## config.mk

```make
export PLATFORM = ihp-sg13g2
export DESIGN_NAME = tqvp_vga_copper
export DESIGN_NICKNAME = d
export VERILOG_FILES = /design/src/rtl/tqvp_vga_copper_pkg.sv /design/src/rtl/tqvp_vga_copper_list.sv /design/src/rtl/tqvp_vga_copper.sv
export SDC_FILE = /design/constraint.sdc
export NUM_CORES = 1
export LEC_CHECK = 0
export ABC_AREA = 0
export CAP_MARGIN = 20
export CORE_ASPECT_RATIO = 1.25
export CORE_MARGIN = 24
export CORE_UTILIZATION = 40
export DETAILED_ROUTE_END_ITERATION = 16
export DONT_BUFFER_PORTS = 1
export GPL_ROUTABILITY_DRIVEN = 0
export GPL_TIMING_DRIVEN = 1
export RECOVER_POWER = 100
export SLEW_MARGIN = 20
export SYNTH_ARGS = -nofsm -noshare
export SYNTH_HDL_FRONTEND = slang
export SYNTH_SLANG_ARGS = --single-unit
export TNS_END_PERCENT = 100
```

## constraint.sdc

```tcl
create_clock -name clk -period 1.7 [get_ports clk]
set_clock_uncertainty 0.1 [all_clocks]
set_input_delay 0.17 -clock clk [delete_from_list [all_inputs] [get_ports clk]]
set_output_delay 0.17 -clock clk [all_outputs]
set_load 0.005 [all_outputs]
```

## src/rtl/tqvp_vga_copper_pkg.sv

```systemverilog
// Shared definitions for the VGA copper: opcodes, instruction
// field positions and the sequencer state encoding.
package tqvp_vga_copper_pkg;

   localparam logic [1:0] OP_WAIT  = 2'b00;
   localparam logic [1:0] OP_MOVE  = 2'b01;
   localparam logic [1:0] OP_WAITH = 2'b10;
   localparam logic [1:0] OP_END   = 2'b11;

   localparam int OP_HI = 15;
   localparam int OP_LO = 14;
   localparam int RA_HI = 13;
   localparam int RA_LO = 8;
   localparam int RD_HI = 7;
   localparam int RD_LO = 0;

   typedef enum logic [2:0] {
      S_IDLE,
      S_FETCH,
      S_EXEC,
      S_WAIT_Y,
      S_WAIT_HB,
      S_HALT
   } state_t;

endpackage

```

## src/rtl/tqvp_vga_copper_list.sv

```systemverilog
// Copper instruction store: one synchronous read port, one write port.
// A same-cycle write to the slot being read returns the old word.
module tqvp_vga_copper_list #(
   parameter int DEPTH = 16,
   parameter int AW    = $clog2(DEPTH)
) (
   input  logic          clk,
   input  logic          rd_en,
   input  logic [AW-1:0] rd_addr,
   output logic [15:0]   rd_data,
   input  logic          we,
   input  logic [AW-1:0] wr_addr,
   input  logic [15:0]   wr_data
);

   logic [15:0] mem [DEPTH];

   always_ff @(posedge clk) begin
      if (we)
         mem[wr_addr] <= wr_data;
      if (rd_en)
         rd_data <= mem[rd_addr];
   end

endmodule

```

## src/rtl/tqvp_vga_copper.sv

```systemverilog
// Display-list sequencer for the TinyQV VGA peripheral, plus the
// register-port arbiter shared with the CPU bus (CPU always wins).
module tqvp_vga_copper
   import tqvp_vga_copper_pkg::*;
#(
   parameter int LIST_DEPTH = 16,
   parameter int Y_W        = 10
) (
   input  logic                          clk,
   input  logic                          rst_n,
   input  logic                          enable,
   input  logic                          frame_start,
   input  logic [Y_W-1:0]                vga_y,
   input  logic                          vga_blank,
   input  logic                          list_we,
   input  logic [$clog2(LIST_DEPTH)-1:0] list_addr,
   input  logic [15:0]                   list_data,
   input  logic                          cpu_we,
   input  logic [5:0]                    cpu_addr,
   input  logic [7:0]                    cpu_data,
   output logic                          reg_we,
   output logic [5:0]                    reg_addr,
   output logic [7:0]                    reg_data,
   output logic                          busy,
   output logic [$clog2(LIST_DEPTH)-1:0] pc
);

   localparam int PW = $clog2(LIST_DEPTH);

   state_t      state, state_n;
   logic [PW-1:0] pc_n;
   logic [15:0] word;
   logic        blank_q;
   logic        hb_arm;
   logic        issue;
   logic        adv;
   logic [1:0]  op;

   tqvp_vga_copper_list #(
      .DEPTH (LIST_DEPTH),
      .AW    (PW)
   ) u_list (
      .clk     (clk),
      .rd_en   (state == S_FETCH),
      .rd_addr (pc),
      .rd_data (word),
      .we      (list_we),
      .wr_addr (list_addr),
      .wr_data (list_data)
   );

   assign op = word[OP_HI:OP_LO];

   always_comb begin
      state_n = state;
      pc_n    = pc;
      issue   = 1'b0;
      adv     = 1'b0;
      if (!enable) begin
         state_n = S_IDLE;
      end else if (frame_start) begin
         state_n = S_FETCH;
         pc_n    = '0;
      end else begin
         unique case (state)
            S_FETCH: state_n = S_EXEC;
            S_EXEC: begin
               unique case (op)
                  OP_MOVE: begin
                     issue = !cpu_we;
                     adv   = !cpu_we;
                  end
                  OP_WAIT:  state_n = S_WAIT_Y;
                  OP_WAITH: state_n = S_WAIT_HB;
                  default:  state_n = S_HALT;
               endcase
            end
            S_WAIT_Y:
               adv = (vga_y >= word[Y_W-1:0]);
            // hb_arm masks an edge coinciding with the entry cycle
            S_WAIT_HB:
               adv = hb_arm && vga_blank && !blank_q;
            default: ;
         endcase
         if (adv) begin
            if (pc == PW'(LIST_DEPTH - 1)) begin
               state_n = S_HALT;
            end else begin
               state_n = S_FETCH;
               pc_n    = pc + 1'b1;
            end
         end
      end
   end

   always_ff @(posedge clk) begin
      if (!rst_n) begin
         state    <= S_IDLE;
         pc       <= '0;
         blank_q  <= 1'b0;
         hb_arm   <= 1'b0;
         reg_we   <= 1'b0;
         reg_addr <= '0;
         reg_data <= '0;
      end else begin
         state   <= state_n;
         pc      <= pc_n;
         blank_q <= vga_blank;
         hb_arm  <= (state == S_WAIT_HB);
         reg_we  <= cpu_we | issue;
         if (cpu_we) begin
            reg_addr <= cpu_addr;
            reg_data <= cpu_data;
         end else if (issue) begin
            reg_addr <= word[RA_HI:RA_LO];
            reg_data <= word[RD_HI:RD_LO];
         end
      end
   end

   assign busy = (state == S_FETCH) || (state == S_EXEC) ||
                 (state == S_WAIT_Y) || (state == S_WAIT_HB);

endmodule

```

==> results.cfg, run 1 <==
[logic_synthesis]
synth_compound_area_share_pct = 1.365
seq_area_frac_synth_pct = 58.03
synthFlopType = dfrbpq_1
netlist_instances = 905
synth_cell_types = 35
synth_warnings = 1
synthMuxAreaShare_pct = 33.07
synthesis.area_sq_um = 24990
synthXorXnorAreaFrac_pct = 0.2323
ys_seq_elements = 296
synth_comb_area_leader = multiplexers
synthSimpleGateAreaFrac_pct = 3.529
syn_avg_cell_area_sq_um = 27.61

[timing]
drv_fanout = 0
max_freq_mhz = 646.8
fin_setup_tns_ns = 0
fin_crit_sh_pct = 90.95
final-max-slew-violation-count = 0
setup_viol = 0
whs_ns = 0.05801
rsz0062_at_grt = false
finalHoldViolCount = 0
relSlewSlack_pct = 84.83
tightest_slew_ns = 0.3804
fin_crit_ns = 1.546

[routing]
vias_per_cell = 5.948
firstDrtPassIters = 4
dr_wl_metal3_mm = 20.43
drc = 0
metal2_length_mm = 23.69
wire_per_inst_um = 33.98
drt_iter0_markers = 314
postRouteAntennaNets = 0
via_count = 7857
dr_wl_metal4_um = 755
routed_wl_mm = 44.88

[clock_network]
cts_root_buffer = buf_8
cts_made_buffers = 46
clock-sinks = 296
clk_transition_reported_paths_ns = 0.03
insertion_delay_ns = 0.31
cts_tree = done
htreeDepth = 3
clk_path_buf_depth = 3

[global_routing]
grt_pass1_vias = 8424
grt_max_degree = 29
gr-total-overflow = 0
antenna_found_initial = 0
grt_pass1_wl_mm = 65.10
groute.usage.overall_pct = 6.471

[worst_hold_path]
hold_path_end = u_list.mem[1][1]$_DFFE_PP_
worstHoldStart = list_addr[2]
min_path_type = in -> reg
hold_depth = 3

[power_and_ir_drop]
p_per_area_nw_per_um2 = 652.0
peakVddDrop_uv = 6231
p_leak_nw = 2193

[final_layout]
insertedDiodeCount = 0
ff_latch_area_sq_um = 14500
mostFrequentLayoutCells = 296 x dfrbpq_1, 296 x tiehi, 282 x mux2_1
multi_input_comb_area_sq_um = 9542
drive_gt1_share_pct = 5.753
final_cell_area_sq_um = 29970
nFillCells = 3270
fin_nets = 1371
area_delta_synth_final_pct = 19.93

[placement]
io_buffer_count = 0
dpl-instance-area_sq_um = 27080
detailedPlacementHpwl_mm = 32.42

[floorplanning]
design.die.area_sq_um = 88920
dieWidth_um = 271.6
n_tap_cell = 0
die_h_um = 327.5
io_pins = 71
initial_utilization_pct = 40.57
row_count = 73
core_area_sq_um = 61590

[critical_path]
path_buf_inv = 2
worst-endpoint-required_ns = 1.80
crit_slowest_cell = dlygate4sd3_1
endpoint_kind = flip-flop
arrival_ns = 1.64
cp_max_fo = 7
reg2reg_depth = 6
regToRegEndpoint = reg_we$_SDFF_PN0_
timing.critical_path.cells = nor2b_1 -> nand2_2 -> nor4_2 -> o21ai_1 -> dlygate4sd3_1 -> inv_1
critPathTopFamily = simple AND/OR/NAND/NOR gates
cp_slowest_stage_delay_ns = 0.40
crit_type = reg -> reg
r2r_setup_slack_ns = 0.15
r2r-start = state[1]$_SDFFE_PP0P_
critPathLaunchType = flip-flop

[flow_run]
maxCapViolCount = 0

[run_status]
status = completed
-- layer usage --
metal / GRT usage [%] / vias up / share of wire [%]
Metal1: - / 4176 / -
Metal3: 10.55 / 78 / 46
Metal4: 0.1350 / 0 / 1.7
Metal2: 15.68 / 3603 / 53
Metal5: 0 / - / 0
-- cells by family (layout without fill, tap and decap cells) --
| kind of cell | Yosys count | in the layout |
|---|---|---|
| compound gates | 34 | 34 |
| xor+xnor | 4 | 4 |
| buf+inv | 105 | 226 |
| flops | 296 | 296 |
| mux | 367 | 367 |
| other cells | 1 | 296 |
| simple gates | 98 | 98 |
-- worst register-to-register path: stages, from the launching register on --
cell           delay (ns)
dfrbpq_1             0.24
nor2b_1              0.17
nand2_2              0.07
nor4_2               0.31
o21ai_1              0.10
dlygate4sd3_1        0.40
inv_1                0.04
-- power by group --
| group | internal (mW) | switching [mW] |
|---|---|---|
| registers | 11.4 | 0.559 |
| logic | 1.19 | 0.554 |
| clock network | 3.79 | 2.03 |
-- sequential cells by signal, summed over array words and instances (netlist names) --
name	count
blank_q	1
reg_addr	6
state	3
pc	4
reg_data	8
u_list.rd_data	16
hb_arm	1
reg_we	1
u_list.mem	256
-- cell usage after synthesis, types with 5 or more instances --
cell / n / area share (%)
a21oi_1: 6 / 0.22
a221oi_1: 5 / 0.29
buf_1: 59 / 1.7
buf_2: 29 / 1.1
buf_8: 5 / 0.47
dfrbpq_1: 296 / 58
inv_1: 7 / 0.15
mux2_1: 282 / 20
mux2_2: 5 / 0.40
mux4_1: 80 / 12
nand2_1: 6 / 0.17
nand2b_1: 24 / 0.87
nor2_1: 31 / 0.90
nor2b_1: 11 / 0.40
nor3_1: 7 / 0.25
o21ai_1: 21 / 0.76
-- per-stage QoR --
step	setup slack, ns	power, mW	utilization [%]	instances
finish	0.1539	19.54	48.66	1321
global route	0.05510	20.13	48.66	1321
CTS	0.09441	19.57	48.23	1279
detailed placement	0.1099	13.65	43.96	1193
global placement	0.1172	13.59	43.96	1193
floorplan	0.3114	13.27	-	1200
-- timing repair --
item                                   CTS  global route
setup buffers                            0             2
endpoints found under the hold margin  280             0
hold buffers                            37             0
gates resized for setup                  0             0
setup endpoints to repair                0             3
-- how the worst max path moves through the flow --
stage	start	end	slack, ns	cells past startpoint
floorplan	state[1]$_SDFFE_PP0P_	reg_addr[1]$_SDFFE_PN0P_	0.31	8
global placement	u_list.rd_data[9]$_DFFE_PP_	pc[0]$_SDFFE_PN0P_	0.12	7
detailed placement	u_list.rd_data[0]$_DFFE_PP_	pc[0]$_SDFFE_PN0P_	0.11	8
CTS	u_list.rd_data[0]$_DFFE_PP_	pc[0]$_SDFFE_PN0P_	0.09	8
global route	state[1]$_SDFFE_PP0P_	reg_data[0]$_SDFFE_PN0P_	0.06	7
finish	state[1]$_SDFFE_PP0P_	reg_we$_SDFF_PN0_	0.15	6
-- cell type report --
| cell class | instances | area share [%] |
|---|---|---|
| flip-flops and latches | 296 | 48.38 |
| clock buffers | 49 | 6.762 |
| repair buffers | 168 | 5.673 |
| inverters | 9 | 0.1756 |
| multi-input cells | 503 | 31.84 |
| tie cells | 296 | 7.168 |
Power figures use the tool's default switching activity.
==> run 2: changes to the inputs <==
CORE_UTILIZATION = 45   (was 40)
==> run 2 against run 1 <==
Net effect: sequential share of layout area about the same; combinational power about the same; die area down 9.4%; count of clock-buffer cells in the layout is the same; largest power group unchanged.
==> results.cfg, run 2 (synthesis gave the netlist of run 1 again) <==
[run_status]
status = completed

[power_and_ir_drop]
peakVddDrop_uv = 8190
p_seq_share_pct = 61.4
power.total_mw = 19.51
p_leak_nw = 1776
p_per_area_nw_per_um2 = 650.4
clock_power_share_pct = 29.7
internal_power_mw = 16.40
switching_share_pct = 15.94
switching_power_mw = 3.110
p_comb_share_pct = 8.8

[critical_path]
cp_max_fo = 8
reg2reg_depth = 5
critPathLaunchType = flip-flop
r2r-start = pc[0]$_SDFFE_PN0P_
arrival_ns = 1.67
r2r_setup_slack_ns = 0.12
regToRegEndpoint = u_list.rd_data[1]$_DFFE_PP_
worst-endpoint-required_ns = 1.79
crit_type = reg -> reg
endpoint_kind = flip-flop

[routing]
dr_wl_metal4_um = 608
drc = 0
drt_iter0_markers = 279
postRouteAntennaNets = 0
firstDrtPassIters = 4
dr_wl_metal3_mm = 21.41
routed_wl_mm = 44.84
wire_per_inst_um = 34.00
metal2_length_mm = 22.83
via_count = 7763
vias_per_cell = 5.886

[timing]
drv_fanout = 0
relSlewSlack_pct = 82.46
rsz0062_at_grt = false
fin_crit_ns = 1.578
final-max-slew-violation-count = 0
fin_crit_sh_pct = 92.81
tightest_slew_ns = 0.4398
max_freq_mhz = 633.8
fin_setup_tns_ns = 0
finalHoldViolCount = 0
setup_viol = 0

[global_routing]
grt_max_degree = 30
grt_pass1_vias = 8400
grt_pass1_wl_mm = 64.32
gr-total-overflow = 0
groute.usage.overall_pct = 7.098
antenna_found_initial = 0

[final_layout]
mostFrequentLayoutCells = 296 x dfrbpq_1, 296 x tiehi, 282 x mux2_1
insertedDiodeCount = 0
reg.largest.list = u_list.mem: 256 flops, u_list.rd_data: 16 flops, reg_data: 8 flops
multi_input_comb_area_sq_um = 9542
fin_util_pct = 54.58
area_delta_synth_final_pct = 20.05
ff_latch_area_sq_um = 14500
regMostFlops = u_list.mem
largest_reg_flops = 256
nFillCells = 2764
drive_gt1_share_pct = 5.838
fin_nets = 1369

[clock_network]
clock-sinks = 296
cts_made_buffers = 46
clk_transition_reported_paths_ns = 0.03
cts_root_buffer = buf_8
cts_setup_buffers = 0
insertion_delay_ns = 0.31
htreeDepth = 3
cts_tree = done
clk_path_buf_depth = 3

[floorplanning]
io_pins = 71
dieWidth_um = 258.8
row_count = 69
die_h_um = 311.5
design.die.area_sq_um = 80600
core_area_sq_um = 54960
initial_utilization_pct = 45.47
n_tap_cell = 0

[placement]
io_buffer_count = 0
detailedPlacementHpwl_mm = 31.41

[worst_hold_path]
worstHoldStart = list_addr[2]
min_path_type = in -> reg
hold_depth = 3
hold_path_end = u_list.mem[1][2]$_DFFE_PP_

[flow_run]
maxCapViolCount = 0
[run 2: changes by cell type in the layout (fill, tap and decap cells not counted)]
cell           delta
buf_2             -5
buf_4             +6
dlygate4sd3_1     +1
buf_1             -4
[run 2: critical path, stage by stage, from the launching register on]
cell and delay (ns):
dfrbpq_1 0.19, buf_1 0.10, buf_1 0.37, mux4_1 0.37
mux4_1 0.21, mux2_1 0.11
[run 2: routing by layer]
layer	vias to the layer above	global-route usage, %	share of wire (%)
Metal3	58	12.17	48
Metal5	-	0	0
Metal2	3540	16.54	51
Metal1	4165	-	-
Metal4	0	0.04776	1.4
[run 2: layout make-up]
type,instances,share of cell area (%)
clock buffer,49,6.756
inverter,9,0.1754
multi-input combinational,503,31.81
sequential,296,48.34
tie,296,7.161
timing repair buffer,166,5.764
[run 2: repair_timing]
item,CTS,global route
gates resized for setup,0,0
endpoints found under the hold margin,280,0
hold buffers,38,0
[run 2: per-stage QoR]
step	worst slack, ns	area, sq um	hold WS, ns	cells
after global routing	0.02076	30000	0.03840	1319
after floorplan	0.3114	27130	0.1286	1200
after detailed placement	0.1801	27360	0.1362	1194
after global placement	0.1772	27360	0.1352	1194
final	0.1222	30000	0.04451	1319
after CTS	0.1556	30010	0.02059	1281
[run 2: how the worst max path moves through the flow]
| stage | from | end | slack (ns) | cells after the start |
|---|---|---|---|---|
| 5_1_grt | u_list.rd_data[14]$_DFFE_PP_ | pc[0]$_SDFFE_PN0P_ | 0.02 | 7 |
| 4_1_cts | u_list.rd_data[2]$_DFFE_PP_ | pc[0]$_SDFFE_PN0P_ | 0.16 | 7 |
| 2_1_floorplan | state[1]$_SDFFE_PP0P_ | reg_addr[1]$_SDFFE_PN0P_ | 0.31 | 8 |
| 3_3_place_gp | u_list.rd_data[14]$_DFFE_PP_ | pc[0]$_SDFFE_PN0P_ | 0.18 | 7 |
| 3_5_place_dp | u_list.rd_data[2]$_DFFE_PP_ | pc[2]$_SDFFE_PN0P_ | 0.18 | 7 |
| 6_report | pc[0]$_SDFFE_PN0P_ | u_list.rd_data[1]$_DFFE_PP_ | 0.12 | 5 |
[run 2: power by group through the flow]
stage | clock network [mW] | logic, mW | registers [mW]
6_report | 5.80 | 1.72 | 12.0
5_1_grt | 6.09 | 1.88 | 12.1
4_1_cts | 5.85 | 1.71 | 12.0
3_5_place_dp | 0 | 1.57 | 12.1
3_3_place_gp | 0 | 1.55 | 12.1
2_1_floorplan | 0 | 1.45 | 11.8
==> run 3: changes to the inputs <==
RECOVER_POWER = not set   (was 100)
==> run 3 against run 2 <==
Net effect: die area did not move; count of clock-buffer cells in the layout is the same; wire length increased by 0.21%; register-to-register slack gained 0.05 ns; largest cell class unchanged.
==> results.cfg, run 3 (synthesis gave the netlist of run 1 again) <==
[run_status]
status = completed

[floorplanning]
io_pins = 71
design.die.area_sq_um = 80600
n_tap_cell = 0
core_area_sq_um = 54960
dieWidth_um = 258.8
die_h_um = 311.5
initial_utilization_pct = 45.47
row_count = 69

[timing]
tightest_slew_ns = 0.5006
fin_crit_sh_pct = 90.16
finalHoldViolCount = 0
max_freq_mhz = 652.4
fin_setup_tns_ns = 0
relSlewSlack_pct = 80.03
rsz0062_at_grt = false
fin_crit_ns = 1.533
drv_fanout = 0
setup_viol = 0
final-max-slew-violation-count = 0
layout_setup_ws_ns = 0.1673

[final_layout]
fin_nets = 1369
area_delta_synth_final_pct = 21.19
insertedDiodeCount = 0
drive_gt1_share_pct = 8.491
largest_reg_flops = 256
mostFrequentLayoutCells = 296 x dfrbpq_1, 296 x tiehi, 282 x mux2_1
reg.largest.list = u_list.mem: 256 flops, u_list.rd_data: 16 flops, reg_data: 8 flops
layout.cells.non_filler = 1319
regMostFlops = u_list.mem
fin_util_pct = 55.10

[power_and_ir_drop]
switching_power_mw = 3.113
p_seq_share_pct = 61.4
p_comb_share_pct = 8.9
switching_share_pct = 15.94
clock_power_share_pct = 29.7
peakVddDrop_uv = 8198
p_leak_nw = 1772
internal_power_mw = 16.41
p_per_area_nw_per_um2 = 644.7
power.total_mw = 19.52

[routing]
vias_per_cell = 5.867
top_layer_used = Metal4
wire_per_inst_um = 34.07
drc = 0
routed_wl_mm = 44.94
drt_iter0_markers = 271
firstDrtPassIters = 4
dr_wl_metal3_mm = 21.33
via_count = 7738
postRouteAntennaNets = 0
dr_wl_metal4_um = 380
metal2_length_mm = 23.22

[global_routing]
gr-total-overflow = 0
groute.usage.overall_pct = 7.098
antenna_found_initial = 0
grt_max_degree = 30
grt_pass1_vias = 8400
grt_pass1_wl_mm = 64.32

[worst_hold_path]
worstHoldStart = list_addr[2]
min_path_type = in -> reg
hold_path_end = u_list.mem[1][2]$_DFFE_PP_
hold_depth = 3

[critical_path]
cp_max_fo = 8
crit_start = u_list.rd_data[14]$_DFFE_PP_
r2r-start = u_list.rd_data[14]$_DFFE_PP_
arrival_ns = 1.60
worst-endpoint-required_ns = 1.77
critPathLaunchType = flip-flop
endpoint_kind = flip-flop
regToRegEndpoint = pc[2]$_SDFFE_PN0P_
crit_type = reg -> reg
r2r_setup_slack_ns = 0.17
reg2reg_depth = 7

[placement]
detailedPlacementHpwl_mm = 31.41
placed_cells = 1194
dpl_worst_slack_ns = 0.1801
io_buffer_count = 0

[clock_network]
clk_path_buf_depth = 3
cts_tree = done
clk_transition_reported_paths_ns = 0.03
htreeDepth = 3
clock-sinks = 296
insertion_delay_ns = 0.31
cts_made_buffers = 46
cts-resized-gates = 0
cts_root_buffer = buf_8

[flow_run]
maxCapViolCount = 0
[run 3: cell count changes in the layout (fill, tap and decap cells not counted)]
cell | before | now
buf_8 | 16 | 27
nor2b_1 | 12 | 11
buf_4 | 8 | 19
nor2b_2 | 0 | 1
buf_1 | 109 | 75
buf_2 | 4 | 16
[run 3: how the worst max path moves through the flow]
stage	depth (start not counted)	to	slack, ns
after global placement	7	pc[0]$_SDFFE_PN0P_	0.18
after global routing	7	pc[0]$_SDFFE_PN0P_	0.02
after CTS	7	pc[0]$_SDFFE_PN0P_	0.16
after detailed placement	7	pc[2]$_SDFFE_PN0P_	0.18
after floorplan	8	reg_addr[1]$_SDFFE_PN0P_	0.31
final	7	pc[2]$_SDFFE_PN0P_	0.17
[run 3: cell type report]
class                           instances  area (sq um)
Fill cell                            2732         24680
Inverter                                9         52.62
Multi-Input combinational cell        503          9546
Sequential cell                       296         14500
Tie cell                              296          2148
Timing Repair Buffer                  166          2010
Clock buffer                           49          2027
[run 3: through the flow]
step / cell area [sq um] / hold slack (ns)
after global routing: 30280 / 0.03857
after detailed placement: 27360 / 0.1362
after global placement: 27360 / 0.1352
after floorplan: 27130 / 0.1286
final: 30280 / 0.04460
after CTS: 30010 / 0.02059
[run 3: timing repair]
action	CTS	global route
hold buffers	38	0
endpoints found under the hold margin	280	0
setup buffers	0	0
[run 3: per-layer routing]
layer,GRT usage [%],vias to the layer above
Metal3,12.17,44
Metal2,16.54,3533
Metal1,-,4161
Metal5,0,-
Metal4,0.04776,0
[run 3: power by group through the flow]
stage | combinational, mW | sequential [mW] | clock, mW
floorplan | 1.45 | 11.8 | 0
global placement | 1.55 | 12.1 | 0
detailed placement | 1.57 | 12.1 | 0
CTS | 1.71 | 12.0 | 5.85
global route | 1.89 | 12.1 | 6.09
finish | 1.73 | 12.0 | 5.80
[run 3: critical path, cell delays in order, from the launching register on]
cell and delay, ns:
dfrbpq_1 0.27, nand2b_1 0.13, nor4_1 0.16, nor2b_1 0.09, and3_1 0.09, a22oi_1 0.25
nand4_1 0.17, a221oi_1 0.14
